<file path="src/rtl/pwm_driver_if.sv">
// Operator-side signal bundle of the PWM driver: run request and speed buttons in,
// PWM drive, applied duty and status flags out.
interface pwm_driver_if #(
   parameter int DUTY_W = 8
);
   logic              motor_running;
   logic              btn_increase;
   logic              btn_decrease;
   logic              pwm_out;
   logic [DUTY_W-1:0] duty;
   logic              at_max;
   logic              at_min;
   logic              ramping;

   modport master (
      output motor_running, btn_increase, btn_decrease,
      input  pwm_out, duty, at_max, at_min, ramping
   );

   modport slave (
      input  motor_running, btn_increase, btn_decrease,
      output pwm_out, duty, at_max, at_min, ramping
   );
endinterface

</file>
<file path="src/rtl/pwm_driver.sv">
// Fixed-period PWM generator with a button-stepped duty setpoint and a
// soft-start/soft-stop ramp limiting the applied duty change per period.
module pwm_driver #(
   parameter int DUTY_W    = 8,
   parameter int PERIOD    = 100,
   parameter int STEP      = 10,
   parameter int DUTY_INIT = 50
) (
   input  logic       clk,
   input  logic       rst,
   pwm_driver_if.slave bus
);
   typedef enum logic [1:0] {
      ST_OFF       = 2'd0,
      ST_RAMP_UP   = 2'd1,
      ST_RUN       = 2'd2,
      ST_RAMP_DOWN = 2'd3
   } state_e;

   localparam logic [DUTY_W:0]   PERIOD_W = (DUTY_W+1)'(PERIOD);
   localparam logic [DUTY_W:0]   STEP_W   = (DUTY_W+1)'(STEP);
   localparam logic [DUTY_W-1:0] PERIOD_N = DUTY_W'(PERIOD);
   localparam logic [DUTY_W-1:0] LAST_N   = DUTY_W'(PERIOD - 1);
   localparam logic [DUTY_W-1:0] INIT_N   = DUTY_W'(DUTY_INIT);
   localparam logic [DUTY_W-1:0] ZERO_N   = {DUTY_W{1'b0}};

   state_e            state_q, state_d;
   logic [DUTY_W-1:0] cnt_q, cnt_d;
   logic [DUTY_W-1:0] duty_set_q, duty_set_d;
   logic [DUTY_W-1:0] duty_eff_q, duty_eff_d;
   logic              pwm_q, pwm_d;
   logic              inc_prev_q, dec_prev_q;

   logic              inc_pulse_s, dec_pulse_s, pend_s;
   logic [DUTY_W:0]   set_up_s, set_dn_s, eff_up_s, eff_dn_s;
   logic [DUTY_W-1:0] eff_up_sat_s, eff_dn_sat_s;

   // Next-state logic: setpoint saturation, counter, ramp FSM and PWM compare
   always_comb begin
      inc_pulse_s = bus.btn_increase & ~inc_prev_q;
      dec_pulse_s = bus.btn_decrease & ~dec_prev_q;
      pend_s      = (state_q != ST_OFF) && (cnt_q == LAST_N);

      // One bit of headroom keeps the saturating add/subtract from wrapping
      set_up_s = {1'b0, duty_set_q} + STEP_W;
      set_dn_s = {1'b0, duty_set_q} - STEP_W;
      eff_up_s = {1'b0, duty_eff_q} + STEP_W;
      eff_dn_s = {1'b0, duty_eff_q} - STEP_W;

      if (inc_pulse_s && !dec_pulse_s) begin
         duty_set_d = (set_up_s > PERIOD_W) ? PERIOD_N : set_up_s[DUTY_W-1:0];
      end else if (dec_pulse_s && !inc_pulse_s) begin
         duty_set_d = ({1'b0, duty_set_q} < STEP_W) ? ZERO_N : set_dn_s[DUTY_W-1:0];
      end else begin
         duty_set_d = duty_set_q;
      end

      eff_up_sat_s = (eff_up_s > {1'b0, duty_set_q}) ? duty_set_q : eff_up_s[DUTY_W-1:0];
      eff_dn_sat_s = ({1'b0, duty_eff_q} < STEP_W) ? ZERO_N : eff_dn_s[DUTY_W-1:0];

      if (state_q == ST_OFF) begin
         cnt_d = ZERO_N;
      end else if (cnt_q == LAST_N) begin
         cnt_d = ZERO_N;
      end else begin
         cnt_d = cnt_q + {{(DUTY_W-1){1'b0}}, 1'b1};
      end

      pwm_d      = (state_q != ST_OFF) && (cnt_q < duty_eff_q);
      state_d    = state_q;
      duty_eff_d = duty_eff_q;

      case (state_q)
         ST_OFF: begin
            if (bus.motor_running) begin
               state_d = ST_RAMP_UP;
            end else begin
               state_d = ST_OFF;
            end
         end
         ST_RAMP_UP: begin
            if (!bus.motor_running) begin
               state_d = ST_RAMP_DOWN;
            end else if (pend_s && (duty_set_q <= duty_eff_q)) begin
               duty_eff_d = duty_set_q;
               state_d    = ST_RUN;
            end else if (pend_s) begin
               duty_eff_d = eff_up_sat_s;
               state_d    = (eff_up_sat_s == duty_set_q) ? ST_RUN : ST_RAMP_UP;
            end else begin
               state_d = ST_RAMP_UP;
            end
         end
         ST_RUN: begin
            if (!bus.motor_running) begin
               state_d = ST_RAMP_DOWN;
            end else if (pend_s) begin
               duty_eff_d = duty_set_q;
            end else begin
               state_d = ST_RUN;
            end
         end
         ST_RAMP_DOWN: begin
            if (bus.motor_running) begin
               state_d = ST_RAMP_UP;
            end else if (pend_s) begin
               duty_eff_d = eff_dn_sat_s;
               state_d    = (eff_dn_sat_s == ZERO_N) ? ST_OFF : ST_RAMP_DOWN;
            end else begin
               state_d = ST_RAMP_DOWN;
            end
         end
         default: begin
            state_d    = ST_OFF;
            duty_eff_d = ZERO_N;
         end
      endcase
   end

   // State, counter, setpoint, applied duty, PWM and button-history registers
   always_ff @(posedge clk or posedge rst) begin
      if (rst) begin
         state_q    <= ST_OFF;
         cnt_q      <= ZERO_N;
         duty_set_q <= INIT_N;
         duty_eff_q <= ZERO_N;
         pwm_q      <= 1'b0;
         inc_prev_q <= 1'b0;
         dec_prev_q <= 1'b0;
      end else begin
         state_q    <= state_d;
         cnt_q      <= cnt_d;
         duty_set_q <= duty_set_d;
         duty_eff_q <= duty_eff_d;
         pwm_q      <= pwm_d;
         inc_prev_q <= bus.btn_increase;
         dec_prev_q <= bus.btn_decrease;
      end
   end

   assign bus.pwm_out = pwm_q;
   assign bus.duty    = duty_eff_q;
   assign bus.at_max  = (duty_set_q == PERIOD_N);
   assign bus.at_min  = (duty_set_q == ZERO_N);
   assign bus.ramping = (state_q == ST_RAMP_UP) || (state_q == ST_RAMP_DOWN);
endmodule

</file>
<file path="src/flat_wrapper.sv">
// flat-port wrapper written by rule: the top's interface ports become plain ports
module pwm_driver_flat 
#(
   parameter int DUTY_W    = 8,
   parameter int PERIOD    = 100,
   parameter int STEP      = 10,
   parameter int DUTY_INIT = 50
)
  (clk, rst, bus_motor_running, bus_btn_increase, bus_btn_decrease, bus_pwm_out, bus_duty, bus_at_max, bus_at_min, bus_ramping);
  pwm_driver_if #(.DUTY_W(DUTY_W)) bus_i ();
  input  logic clk;
  input  logic rst;
  input wire logic [$bits(bus_i.motor_running)-1:0] bus_motor_running;
  input wire logic [$bits(bus_i.btn_increase)-1:0] bus_btn_increase;
  input wire logic [$bits(bus_i.btn_decrease)-1:0] bus_btn_decrease;
  output wire logic [$bits(bus_i.pwm_out)-1:0] bus_pwm_out;
  output wire logic [$bits(bus_i.duty)-1:0] bus_duty;
  output wire logic [$bits(bus_i.at_max)-1:0] bus_at_max;
  output wire logic [$bits(bus_i.at_min)-1:0] bus_at_min;
  output wire logic [$bits(bus_i.ramping)-1:0] bus_ramping;
  assign bus_i.motor_running = bus_motor_running;
  assign bus_i.btn_increase = bus_btn_increase;
  assign bus_i.btn_decrease = bus_btn_decrease;
  assign bus_pwm_out = bus_i.pwm_out;
  assign bus_duty = bus_i.duty;
  assign bus_at_max = bus_i.at_max;
  assign bus_at_min = bus_i.at_min;
  assign bus_ramping = bus_i.ramping;
  pwm_driver #(.DUTY_W(DUTY_W), .PERIOD(PERIOD), .STEP(STEP), .DUTY_INIT(DUTY_INIT)) u_core (.clk(clk), .rst(rst), .bus(bus_i));
endmodule
</file>
<file path="config.mk">
export PLATFORM = asap7
export DESIGN_NAME = pwm_driver_flat
export DESIGN_NICKNAME = d
export VERILOG_FILES = /design/src/rtl/pwm_driver_if.sv /design/src/rtl/pwm_driver.sv /design/src/flat_wrapper.sv
export SDC_FILE = /design/constraint.sdc
export NUM_CORES = 1
export LEC_CHECK = 0
export BUFFER_PORTS_ARGS = -buffer_cell BUFx2_ASAP7_75t_R
export CORE_ASPECT_RATIO = 0.9
export CORE_MARGIN = 1
export CORE_UTILIZATION = 42
export CORNER = WC
export DETAILED_ROUTE_END_ITERATION = 10
export GPL_ROUTABILITY_DRIVEN = 0
export GPL_TIMING_DRIVEN = 0
export MAX_ROUTING_LAYER = M5
export PLACE_DENSITY_LB_ADDON = 0.15
export SLEW_MARGIN = 20
export SYNTH_ARGS = -nofsm -noshare
export SYNTH_HDL_FRONTEND = slang
export SYNTH_SLANG_ARGS = --single-unit
</file>
<file path="constraint.sdc">
# times in ps, capacitances in fF
create_clock -name clk -period 720 [get_ports clk]
set_clock_uncertainty 5 [all_clocks]
set_input_delay 72 -clock clk [delete_from_list [all_inputs] [get_ports clk]]
set_output_delay 72 -clock clk [all_outputs]
set_load 3 [all_outputs]
</file>
Word-level counts from Yosys, hierarchy flattened
Cells that the tools add are included.
{ "totals": {"wordCells": 77, "out_inout_bits": 12, "input_bits": 5, "register_bits": 29} }
{ "op_classes": {"order_cmp": 6, "n_addsub": 5, "bitwise": 4, "muxes": 27, "n_eq_ne": 13, "reduce_logical": 15} }
{ "op_table": {"columns": ["op", "count"], "rows": [
  ["8-bit two-way mux", 15],
  ["8-bit one-hot mux with 3 select lines", 1],
  ["8-bit by 4-bit adder with 9-bit output, second input constant", 2],
  ["2-bit two-way mux", 9],
  ["8-bit by 7-bit equality test with 1-bit output, second input constant", 2],
  ["8-bit logical NOT", 2],
  ["8-bit by 4-bit < comparator with 1-bit output, second input constant", 2],
  ["8-bit by 4-bit subtractor with 8-bit output, second input constant", 2],
  ["9-bit by 7-bit greater-than comparator with 1-bit output, second input constant", 1],
  ["9-bit by 8-bit greater-than comparator with 1-bit output", 1],
  ["8-bit by 1-bit adder with 8-bit output, second input constant", 1],
  ["8-bit equality test", 1],
  ["8-bit less-or-equal comparator", 1],
  ["8-bit < comparator", 1],
  ["2-bit one-hot mux with 4 select lines", 1],
  ["7-bit AND reduction", 1],
  ["2-bit != test, second input constant", 3],
  ["1-bit logical AND", 5],
  ["2-bit equality test, second input constant", 2],
  ["2-bit by 1-bit != test with 1-bit output, second input constant", 2],
  ["2-bit nonzero test", 2],
  ["3-bit by 1-bit != test with 1-bit output, second input constant", 1],
  ["3-bit != test, second input constant", 1],
  ["3-bit nonzero test", 1],
  ["other kinds (7)", 10]
]} }

Depth between registers and ports, before layout
Gate-level depths: netlist of the first run.
{ "depth": {"depth_word": 9, "depth_mapped": 10, "ltp_nobuf": 8} }

Least setup slack after synthesis of the first run
OpenSTA, ideal clock, no wires.
{ "synth_timing": {"kind": "reg2reg", "from": "register u_core.duty_eff_q[2] (netlist: u_core.bus.duty[2])", "to": "register u_core.duty_eff_q[1] (netlist: u_core.bus.duty[1])", "t_arrival_ps": 553.9, "setup_time_ps": 34.6, "path_buffers": 1, "path_stages_with_launch": 10, "slack_ps": 126.4, "required_ps": 680.4, "period_less_slack_ps": 593.6, "cell_sequence": "DFFASRHQNx1 > OA21x2 > BUFx6f > OR3x2 > NOR2x2 > FAx1 > AOI211x1 > OR2x2 > AND4x1 > OA31x2"} }
{ "synth_between": {"elab_chain_cells": 7, "word_cells_on_any_way": 15, "cone_classes": "add/sub (1); order compare (3); eq/ne (1); mux (8); reduce/logical (2)"} }
{ "synth_rtl": {"columns": ["item", "line", "rtl"], "rows": [
  ["from (decl)", "pwm_driver.sv:30", "logic [DUTY_W-1:0] duty_eff_q, duty_eff_d;"],
  ["from (signal assigned)", "pwm_driver.sv:134", "duty_eff_q <= duty_eff_d;"],
  ["8-bit by 4-bit adder with 9-bit output", "pwm_driver.sv:47", "eff_up_s = {1'b0, duty_eff_q} + STEP_W;"],
  ["9-bit by 8-bit greater-than comparator with 1-bit output", "pwm_driver.sv:58", "eff_up_sat_s = (eff_up_s > {1'b0, duty_set_q}) ? duty_set_q : eff_up_s[DUTY_W-1:0];"],
  ["8-bit two-way mux", "pwm_driver.sv:58", null],
  ["8-bit two-way mux", "pwm_driver.sv:87", "end else if (pend_s) begin"],
  ["8-bit two-way mux", "pwm_driver.sv:84", "end else if (pend_s && (duty_set_q <= duty_eff_q)) begin"],
  ["8-bit two-way mux", "pwm_driver.sv:82", "if (!bus.motor_running) begin"],
  ["8-bit one-hot mux with 3 select lines", "pwm_driver.sv:73", "case (state_q)"]
]} }
Several ways; a longest one is shown, not always the timed one. The select of a mux whose other input is x is not followed.
A chain may end at the register's enable or synchronous reset.

Final worst setup path of the first run
Ends and elaborated chain as after synthesis.

==> flow_metrics.py, run 1 <==
metrics = {
    "run_status": {
        "status": "finished clean",
    },
    "global_routing": {
        "grt.overflow.total": 0,
        "grtUsageTotal_pct": 10.4,
        "grt_max_degree": 17,
        "grt_first_pass_wirelength_mm": 1.43,
        "first_global_vias": 2883,
    },
    "routing": {
        "drc": 0,
        "wire_per_inst_um": 1.99,
        "drt-m2-wl_um": 406,
        "wl_m3_um": 417,
        "ant_nets": 0,
        "drtIter0Drc": 127,
        "num_vias": 3261,
        "routed_wl_um": 900,
        "wl_m4_um": 62,
        "first_pass_iters": 4,
        "vias_per_cell": 7.20,
    },
    "min_path": {
        "hold_path.class": "primary input to asynchronous set/reset pin",
    },
    "timing": {
        "grt_setup_unrepaired": "no",
        "finalSetupTns_ps": 0,
        "tightestPinTransition_ps": 135,
        "fmax_mhz": 1530,
        "max_slew_margin_pct": 58.0,
        "hold_viol_final": 0,
        "fin_crit_sh_pct": 91.1,
        "final_max_slew_viol_count": 0,
        "final-setup-viol-count": 0,
        "period_needed_ps": 656,
    },
    "power": {
        "p_seq_share_pct": 26.7,
        "p_int_uw": 109,
        "power.switching_uw": 90.2,
        "p_per_area_nw_per_um2": 4400,
        "clock_power_share_pct": 8.0,
        "total_power_uw": 200,
        "vdd_drop_max_uv": 1390,
        "leakage_nw": 519,
        "share_comb_of_total_power_pct": 65.3,
        "switching_share_pct": 45.1,
    },
    "synth": {
        "synth_warnings": 1,
        "ys_ff_latch": 28,
        "postSynthAreaPerCell_um2": 0.121,
        "yosysUniqueCellTypes": 41,
        "netlist_area_um2": 40.4,
        "ys_seq_area_share_pct": 26.3,
        "synthCells": 333,
    },
    "critical_path": {
        "crit_family": "simple AND/OR/NAND/NOR gates",
        "path_cells": "OA21x2 > BUFx6f > OR3x2 > NOR2x2 > FAx1 > AOI211x1 > OR2x2 > AND4x1 > OA31x2",
        "crit_fanout": 7,
        "worstPathRequired_ps": 777,
        "worstPathArrival_ps": 713,
        "cp.buffers_inverters": 1,
        "startpoint_type": "flip-flop",
        "crit_slowest_cell": "DFFASRHQNx1",
        "cpPeakStageDelay_ps": 121,
        "criticalPathCategory": "flip-flop to flip-flop",
        "cp-end-kind": "flip-flop",
    },
    "cts": {
        "path_clk_slew_ps": 87,
        "cts_made_buffers": 3,
        "cts_sinks": 28,
        "cts_tree": "built",
        "ctsRootBufferMaster": "BUFx2",
        "h-tree-depth": 1,
        "ctsResizeCount": 0,
        "clock_latency_ps": 84,
        "cts.path.max_buffers": 2,
    },
    "die": {
        "io_pins": 17,
        "start_util_pct": 42.9,
        "die-height_um": 11.3,
        "dieWidth_um": 12.3,
        "fp.dieArea_um2": 139,
        "fp-row-count": 34,
        "core_area_um2": 94.2,
    },
    "placement": {
        "numPortBuffers": 15,
        "dp_hpwl_um": 681,
    },
    "run": {
        "cap_violations": 0,
    },
    "finish": {
        "syn_to_final_growth_pct": 12.7,
        "finish.utilization_pct": 48.3,
        "antenna_cells": 0,
        "final_nets": 392,
        "drive_gt1_share_pct": 33.0,
    },
}
[final timing paths]
| check | from | end | slack (ps) | cells past startpoint |
|---|---|---|---|---|
| hold reg to reg | u_core.bus.duty[0] | u_core.bus.duty[0] | 90 | 1 |
| max in group asynchronous | rst | u_core.duty_set_q[5] | 574 | 4 |
| setup reg to reg | u_core.bus.duty[2] | u_core.bus.duty[1] | 64 | 9 |
| hold / removal | rst | u_core.cnt_q[5] | 10 | 3 |
| min in group clk | bus_btn_increase | u_core.inc_prev_q | 27 | 3 |
| setup / recovery | u_core.bus.duty[2] | u_core.bus.duty[1] | 64 | 9 |
[area by class of cell]
type | count | area, um^2
fill | 538 | 48.7
tie | 28 | 1.22
buffer | 25 | 2.04
clock inverter | 1 | 0.0729
tap | 68 | 1.98
clock buffer | 3 | 0.219
sequential | 28 | 10.6
multi-input combinational | 248 | 26.3
timing repair buffer | 21 | 1.66
inverter | 31 | 1.43
[kinds of logic (layout without fill, tap and decap cells)]
| family | count (synthesis) | count (layout) | share of synthesized area (%) |
|---|---|---|---|
| XOR/XNOR | 15 | 15 | 6.07 |
| adder cells (fa/ha/maj) | 7 | 7 | 2.46 |
| AO/OA/AOI/OAI | 99 | 99 | 28.0 |
| flip-flops | 28 | 28 | 26.3 |
| AND/OR/NAND/NOR | 127 | 127 | 28.5 |
| buffers and inverters | 56 | 81 | 8.56 |
| other | 1 | 28 | 0.108 |
[registers in the layout, indices dropped and copies added, names as in the netlist]
name                flops
u_core.bus.duty         8
u_core.inc_prev_q       1
u_core.duty_set_q       7
u_core.state_q          2
u_core.dec_prev_q       1
u_core.bus.pwm_out      1
u_core.cnt_q            8
[repair_timing]
action,in CTS,in global routing
endpoints found under the hold margin,15,1
setup endpoints to repair,0,0
setup buffers,0,0
hold buffers,4,1
[power by group through the flow]
| stage | clock, mW | sequential (mW) | combinational, mW |
|---|---|---|---|
| floorplan | 0 | 0.0529 | 0.115 |
| global placement | 0 | 0.0545 | 0.129 |
| detailed placement | 0 | 0.0545 | 0.129 |
| CTS | 0.0164 | 0.0535 | 0.130 |
| global route | 0.0175 | 0.0545 | 0.137 |
| finish | 0.0160 | 0.0534 | 0.131 |
[cell usage in the layout (no fill, tap or decap), types with 4 or more instances in the layout]
cell type	netlist	layout
BUFx2	20	43
AO21x1	34	34
INVx1	29	28
DFFASRHQNx1	28	28
TIEHIx1	1	28
AND3x1	25	25
OR3x1	24	24
NAND2x1	23	23
AND2x2	17	17
OA21x2	12	12
OA211x2	12	12
AND4x1	12	12
NOR2x1	11	11
OAI21x1	10	10
XNOR2x2	9	9
AOI21x1	7	7
OR2x2	7	7
MAJx2	6	6
AO32x1	4	4
AO221x1	4	4
AOI22x1	4	4
[per-layer routing]
metal	up-vias	track usage, %	part of all wire, %
M1	1253	-	-
M2	1825	21.6	45
M3	168	14.8	46
M4	15	0.928	6.9
M5	0	1.46	1.6
M6	0	-	0
M7	-	-	0
[cells in the mapped netlist, drive strengths merged]
cell | instances | area (um^2)
NAND2 | 23 | 2.01
AOI21 | 7 | 0.816
XOR2 | 3 | 0.481
AND4 | 12 | 1.22
OA222 | 1 | 0.175
AO31 | 2 | 0.467
OA31 | 1 | 0.219
AO221 | 4 | 0.583
TIEHI | 1 | 0.0437
OR4 | 2 | 0.204
OA211 | 12 | 1.40
OR3 | 25 | 2.20
DFFASRHQN | 28 | 10.6
AO21 | 34 | 2.97
OR2 | 7 | 0.612
AOI211 | 3 | 0.525
INV | 31 | 1.41
AO222 | 1 | 0.175
OAI21 | 10 | 1.17
NOR2 | 12 | 1.11
AND5 | 3 | 0.350
XNOR2 | 12 | 1.97
AO32 | 4 | 0.467
OA22 | 1 | 0.146
AND3 | 25 | 2.19
OA21 | 12 | 1.22
AOI22 | 4 | 0.583
AND2 | 17 | 1.49
AO22 | 3 | 0.394
FA | 1 | 0.204
OR5 | 1 | 0.117
MAJ | 6 | 0.787
BUF | 25 | 2.04
[worst reg2reg max path, stage by stage (launching register included)]
cell and delay, ps:
DFFASRHQNx1 121, OA21x2 50, BUFx6f 32, OR3x2 68, NOR2x2 35, FAx1 86, AOI211x1 80, OR2x2 69
AND4x1 50, OA31x2 42
[stage by stage]
step / setup slack (ps) / cells / instance area [um^2] / hold WS [ps]
after floorplan: 126 / 360 / 41.6 / 48.1
after global placement: 75.3 / 443 / 44.6 / 76.1
after detailed placement: 76.0 / 444 / 44.8 / 76.4
after CTS: 62.6 / 452 / 45.4 / 0.449
after global routing: 38.5 / 453 / 45.5 / 10.7
final: 64.3 / 453 / 45.5 / 10.5
(Power assumes the default switching activity.)
==> run 2: changes to the inputs <==
BUFFER_PORTS_ARGS = -buffer_cell BUFx3_ASAP7_75t_R   (was -buffer_cell BUFx2_ASAP7_75t_R)
CORE_ASPECT_RATIO = 1.4   (was 0.9)
CTS_CLUSTER_DIAMETER = 15   (was default)
==> flow_metrics.py, run 2 (same netlist as run 1, synthesis figures left out) <==
metrics = {
    "global_routing": {
        "grt.overflow.total": 0,
        "first_global_vias": 3056,
        "grtUsageTotal_pct": 11.0,
        "grt_max_degree": 17,
        "grt_first_pass_wirelength_mm": 1.52,
    },
    "critical_path": {
        "timing.rr.end": "u_core.bus.duty[5]",
        "worstPathRequired_ps": 770,
        "path_cells": "OA21x2 > BUFx6f > OR3x2 > NOR2x2 > FAx1 > AOI211x1 > OR2x2 > AND5x1 > OR3x1",
        "r2r_slack_ps": 48,
        "crit_fanout": 7,
        "startpoint_type": "flip-flop",
        "crit_path_end": "u_core.bus.duty[5]",
        "worstPathArrival_ps": 722,
        "r2r-start": "u_core.bus.duty[2]",
        "cp-end-kind": "flip-flop",
        "criticalPathCategory": "flip-flop to flip-flop",
        "crit_slowest_cell": "DFFASRHQNx1",
        "cpPeakStageDelay_ps": 113,
        "cp-startpoint": "u_core.bus.duty[2]",
        "reg2reg_depth": 9,
    },
    "finish": {
        "final_nets": 390,
        "syn_to_final_growth_pct": 14.5,
        "final_common_cell": "AO21x1",
        "drive_gt1_share_pct": 32.6,
        "antenna_cells": 0,
        "fill_cells": 561,
        "multi_input_area_um2": 26.3,
        "seqCellArea_um2": 10.6,
        "mostFrequentLayoutCells": "34 x AO21x1, 28 x INVx1, 28 x DFFASRHQNx1, 28 x TIEHIx1, 25 x AND3x1",
    },
    "cts": {
        "path_clk_slew_ps": 44,
        "cts_made_buffers": 3,
        "clock_latency_ps": 81,
        "ctsResizeCount": 0,
        "cts_sinks": 28,
        "ctsHoldBuffers": 3,
        "cts.path.max_buffers": 2,
        "cts_setup_buffers": 0,
        "ctsRootBufferMaster": "BUFx4",
        "cts_tree": "built",
        "h-tree-depth": 1,
    },
    "routing": {
        "routed_wl_um": 944,
        "drt-m2-wl_um": 334,
        "vias_per_cell": 6.86,
        "first_pass_iters": 4,
        "wire_per_inst_um": 2.02,
        "drc": 0,
        "drtIter0Drc": 65,
        "wl_m3_um": 550,
        "ant_nets": 0,
        "num_vias": 3202,
        "wl_m4_um": 41,
    },
    "timing": {
        "grt_setup_unrepaired": "no",
        "final_max_slew_viol_count": 0,
        "finalSetupTns_ps": 0,
        "final-setup-viol-count": 0,
        "fin_crit_sh_pct": 93.3,
        "max_slew_margin_pct": 56.9,
        "period_needed_ps": 672,
        "hold_viol_final": 0,
        "fmax_mhz": 1490,
        "tightestPinTransition_ps": 138,
    },
    "power": {
        "p_int_uw": 115,
        "p_seq_share_pct": 25.9,
        "share_comb_of_total_power_pct": 64.1,
        "clock_power_share_pct": 9.9,
        "total_power_uw": 207,
        "switching_share_pct": 43.9,
        "p_per_area_nw_per_um2": 4470,
        "leakage_nw": 533,
        "vdd_drop_max_uv": 1100,
        "power.switching_uw": 90.8,
    },
    "die": {
        "die-height_um": 13.6,
        "fp-row-count": 42,
        "start_util_pct": 43.4,
        "fp.dieArea_um2": 140,
        "dieWidth_um": 10.3,
        "io_pins": 17,
        "core_area_um2": 93.1,
    },
    "run_status": {
        "status": "finished clean",
    },
    "run": {
        "cap_violations": 0,
    },
    "placement": {
        "numPortBuffers": 15,
        "dp_hpwl_um": 734,
    },
    "min_path": {
        "hold_path.class": "primary input to flip-flop",
    },
}
run 2: changes by cell type in the layout (fill, tap and decap cells not counted):
cell   before  now
INVx3       1    0
BUFx4       0    3
BUFx3       2   17
BUFx8       0    1
BUFx2      43   23
run 2: cell type report:
class                      instances  share of cell area (%)
buffer                            25                    4.42
clock buffer                       4                    1.04
inverter                          31                    3.09
multi-input combinational        248                    56.8
sequential                        28                    23.0
tap                               84                    5.30
tie                               28                    2.65
timing repair buffer              19                    3.75
run 2: power groups by stage:
stage	Clock, mW	Sequential, mW	Combinational [mW]
3_3_place_gp	0	0.0546	0.130
2_1_floorplan	0	0.0529	0.115
5_1_grt	0.0222	0.0545	0.139
3_5_place_dp	0	0.0548	0.131
4_1_cts	0.0213	0.0537	0.132
6_report	0.0205	0.0536	0.133
run 2: per-stage QoR:
| step | hold slack [ps] | util [%] | instances | cell area [um^2] | setup slack [ps] |
|---|---|---|---|---|---|
| global placement | 73.5 | 48.7 | 459 | 45.3 | 63.8 |
| global route | 1.33 | 49.7 | 467 | 46.2 | 31.5 |
| finish | 6.27 | 49.7 | 467 | 46.2 | 48.0 |
| detailed placement | 73.4 | 48.9 | 460 | 45.5 | 55.9 |
| CTS | 3.45 | 49.7 | 467 | 46.2 | 54.5 |
| floorplan | 48.1 | - | 360 | 41.6 | 126 |
run 2: worst min path at each step:
stage | start | to | slack (ps) | depth (start not counted)
floorplan | bus_btn_decrease | u_core.dec_prev_q | 48 | 0
global placement | bus_btn_increase | u_core.inc_prev_q | 73 | 1
detailed placement | bus_btn_increase | u_core.inc_prev_q | 73 | 1
CTS | bus_btn_increase | u_core.inc_prev_q | 3 | 2
global route | bus_btn_increase | u_core.inc_prev_q | 1 | 2
finish | bus_btn_increase | u_core.inc_prev_q | 6 | 2
run 2: worst max-delay path, delay by kind of cell, from the launching register on:
kind	cells	cell delay [ps]
adder cells (fa/ha/maj)	1	99
buffers and inverters	1	32
flip-flops	1	113
AO/OA/AOI/OAI	2	135
AND/OR/NAND/NOR	5	258
run 2: layer usage:
metal	vias to the layer above	global-route usage, %	share of wire (%)
M1	1248	-	-
M2	1802	16.6	35
M3	135	21.0	58
M4	17	0.824	4.3
M5	0	1.66	1.8
M6	0	-	0
M7	-	-	0
==> run 3: changes to the inputs <==
CORE_UTILIZATION = 45   (was 42)
==> flow_metrics.py, run 3 (same netlist as run 1, synthesis figures left out) <==
metrics = {
    "cts": {
        "cts_made_buffers": 3,
        "ctsResizeCount": 0,
        "ctsRootBufferMaster": "BUFx4",
        "h-tree-depth": 1,
        "path_clk_slew_ps": 44,
        "cts_tree": "built",
        "clock_latency_ps": 81,
        "cts.path.max_buffers": 2,
        "cts_sinks": 28,
    },
    "timing": {
        "fmax_mhz": 1530,
        "hold_viol_final": 0,
        "grt_setup_unrepaired": "no",
        "fin_crit_sh_pct": 90.8,
        "finalSetupTns_ps": 0,
        "max_slew_margin_pct": 58.2,
        "final-setup-viol-count": 0,
        "period_needed_ps": 654,
        "final_max_slew_viol_count": 0,
        "tightestPinTransition_ps": 134,
    },
    "placement": {
        "numPortBuffers": 15,
        "dp_hpwl_um": 716,
        "dp_cells": 458,
    },
    "finish": {
        "final_common_cell": "AO21x1",
        "syn_to_final_growth_pct": 13.9,
        "final_nets": 390,
        "antenna_cells": 0,
        "mostFrequentLayoutCells": "34 x AO21x1, 28 x INVx1, 28 x DFFASRHQNx1, 28 x TIEHIx1, 25 x AND3x1",
        "fin_cells": 464,
        "fill_cells": 503,
        "drive_gt1_share_pct": 32.5,
    },
    "die": {
        "io_pins": 17,
        "start_util_pct": 45.9,
        "dieWidth_um": 10.0,
        "core_area_um2": 87.9,
        "fp-row-count": 41,
        "fp.dieArea_um2": 132,
        "die-height_um": 13.2,
    },
    "routing": {
        "vias_per_cell": 6.85,
        "first_pass_iters": 3,
        "drtIter0Drc": 73,
        "wire_per_inst_um": 2.00,
        "num_vias": 3180,
        "routed_wl_um": 926,
        "ant_nets": 0,
        "drc": 0,
    },
    "power": {
        "vdd_drop_max_uv": 1240,
        "p_per_area_nw_per_um2": 4390,
        "leakage_nw": 530,
        "total_power_uw": 202,
    },
    "critical_path": {
        "startpoint_type": "flip-flop",
        "worstPathArrival_ps": 704,
        "crit_slowest_cell": "DFFASRHQNx1",
        "path_cells": "OA21x2 > BUFx6f > OR3x2 > NOR2x2 > FAx1 > AOI211x1 > OR2x2 > AND5x1 > OR3x1",
        "crit_family": "simple AND/OR/NAND/NOR gates",
        "cp-end-kind": "flip-flop",
        "crit_fanout": 7,
        "worstPathRequired_ps": 770,
        "cp.buffers_inverters": 1,
        "cpPeakStageDelay_ps": 114,
        "criticalPathCategory": "flip-flop to flip-flop",
    },
    "global_routing": {
        "first_global_vias": 3006,
        "grt_max_degree": 17,
        "grt.overflow.total": 0,
        "grtUsageTotal_pct": 11.4,
        "grt_first_pass_wirelength_mm": 1.47,
    },
    "run_status": {
        "status": "finished clean",
    },
    "run": {
        "cap_violations": 0,
    },
    "min_path": {
        "hold_path.class": "primary input to flip-flop",
    },
}
==> run 3: cell count changes in the layout (fill, tap and decap cells not counted) <==
cell / delta
BUFx8: -1
==> run 3: cell type report <==
class | instances | area (um^2) | share of cell area [%]
Inverter | 31 | 1.43 | 3.11
Sequential cell | 28 | 10.6 | 23.1
Buffer | 25 | 2.04 | 4.44
Clock buffer | 3 | 0.306 | 0.666
Tap cell | 82 | 2.39 | 5.20
Tie cell | 28 | 1.22 | 2.66
Timing Repair Buffer | 19 | 1.74 | 3.77
Multi-Input combinational cell | 248 | 26.3 | 57.1
==> run 3: final timing paths <==
path                                    start                    to  slack (ps)  depth (start not counted)
setup / recovery           u_core.bus.duty[2]    u_core.bus.duty[5]          66                          9
hold / removal               bus_btn_increase     u_core.inc_prev_q           6                          2
setup reg to reg           u_core.bus.duty[2]    u_core.bus.duty[5]          66                          9
hold reg to reg            u_core.bus.duty[0]    u_core.bus.duty[0]          95                          1
max in group asynchronous                 rst  u_core.duty_set_q[1]         573                          4
min in group asynchronous                 rst    u_core.bus.pwm_out          22                          3
==> run 3: worst register-to-register path, stage delays in order (launching register included) <==
cell	delay [ps]
DFFASRHQNx1	114
OA21x2	50
BUFx6f	32
OR3x2	67
NOR2x2	34
FAx1	87
AOI211x1	80
OR2x2	69
AND5x1	62
OR3x1	28
==> run 3: stage by stage <==
stage               hold WS (ps)  setup slack (ps)  cell area (um^2)  util, %
finish                      6.31              66.4              46.0     52.3
global route               0.954              49.6              46.0     52.3
CTS                         4.96              68.1              46.0     52.3
detailed placement          73.6              69.6              45.5     51.8
global placement            73.4              74.4              45.3     51.5
floorplan                   48.1               126              41.6        -
==> run 3: power by group <==
part,switching (mW),internal (mW),leakage (nW)
registers,0.0108,0.0426,67.1
clock network,0.0109,0.00597,4.95
logic,0.0681,0.0631,458
==> run 3: timing repair <==
action,4_1_cts,5_1_grt
setup endpoints to repair,0,0
hold endpoints to repair,12,0
hold buffers,3,0
setup buffers,0,0
==> run 3: per-layer routing <==
metal | up-vias | GRT usage, % | wire (um)
M4 | 20 | 1.06 | 41
M1 | 1249 | - | -
M6 | 0 | - | 0
M7 | - | - | 0
M3 | 132 | 20.7 | 539
M2 | 1779 | 17.7 | 324
M5 | 0 | 2.18 | 21
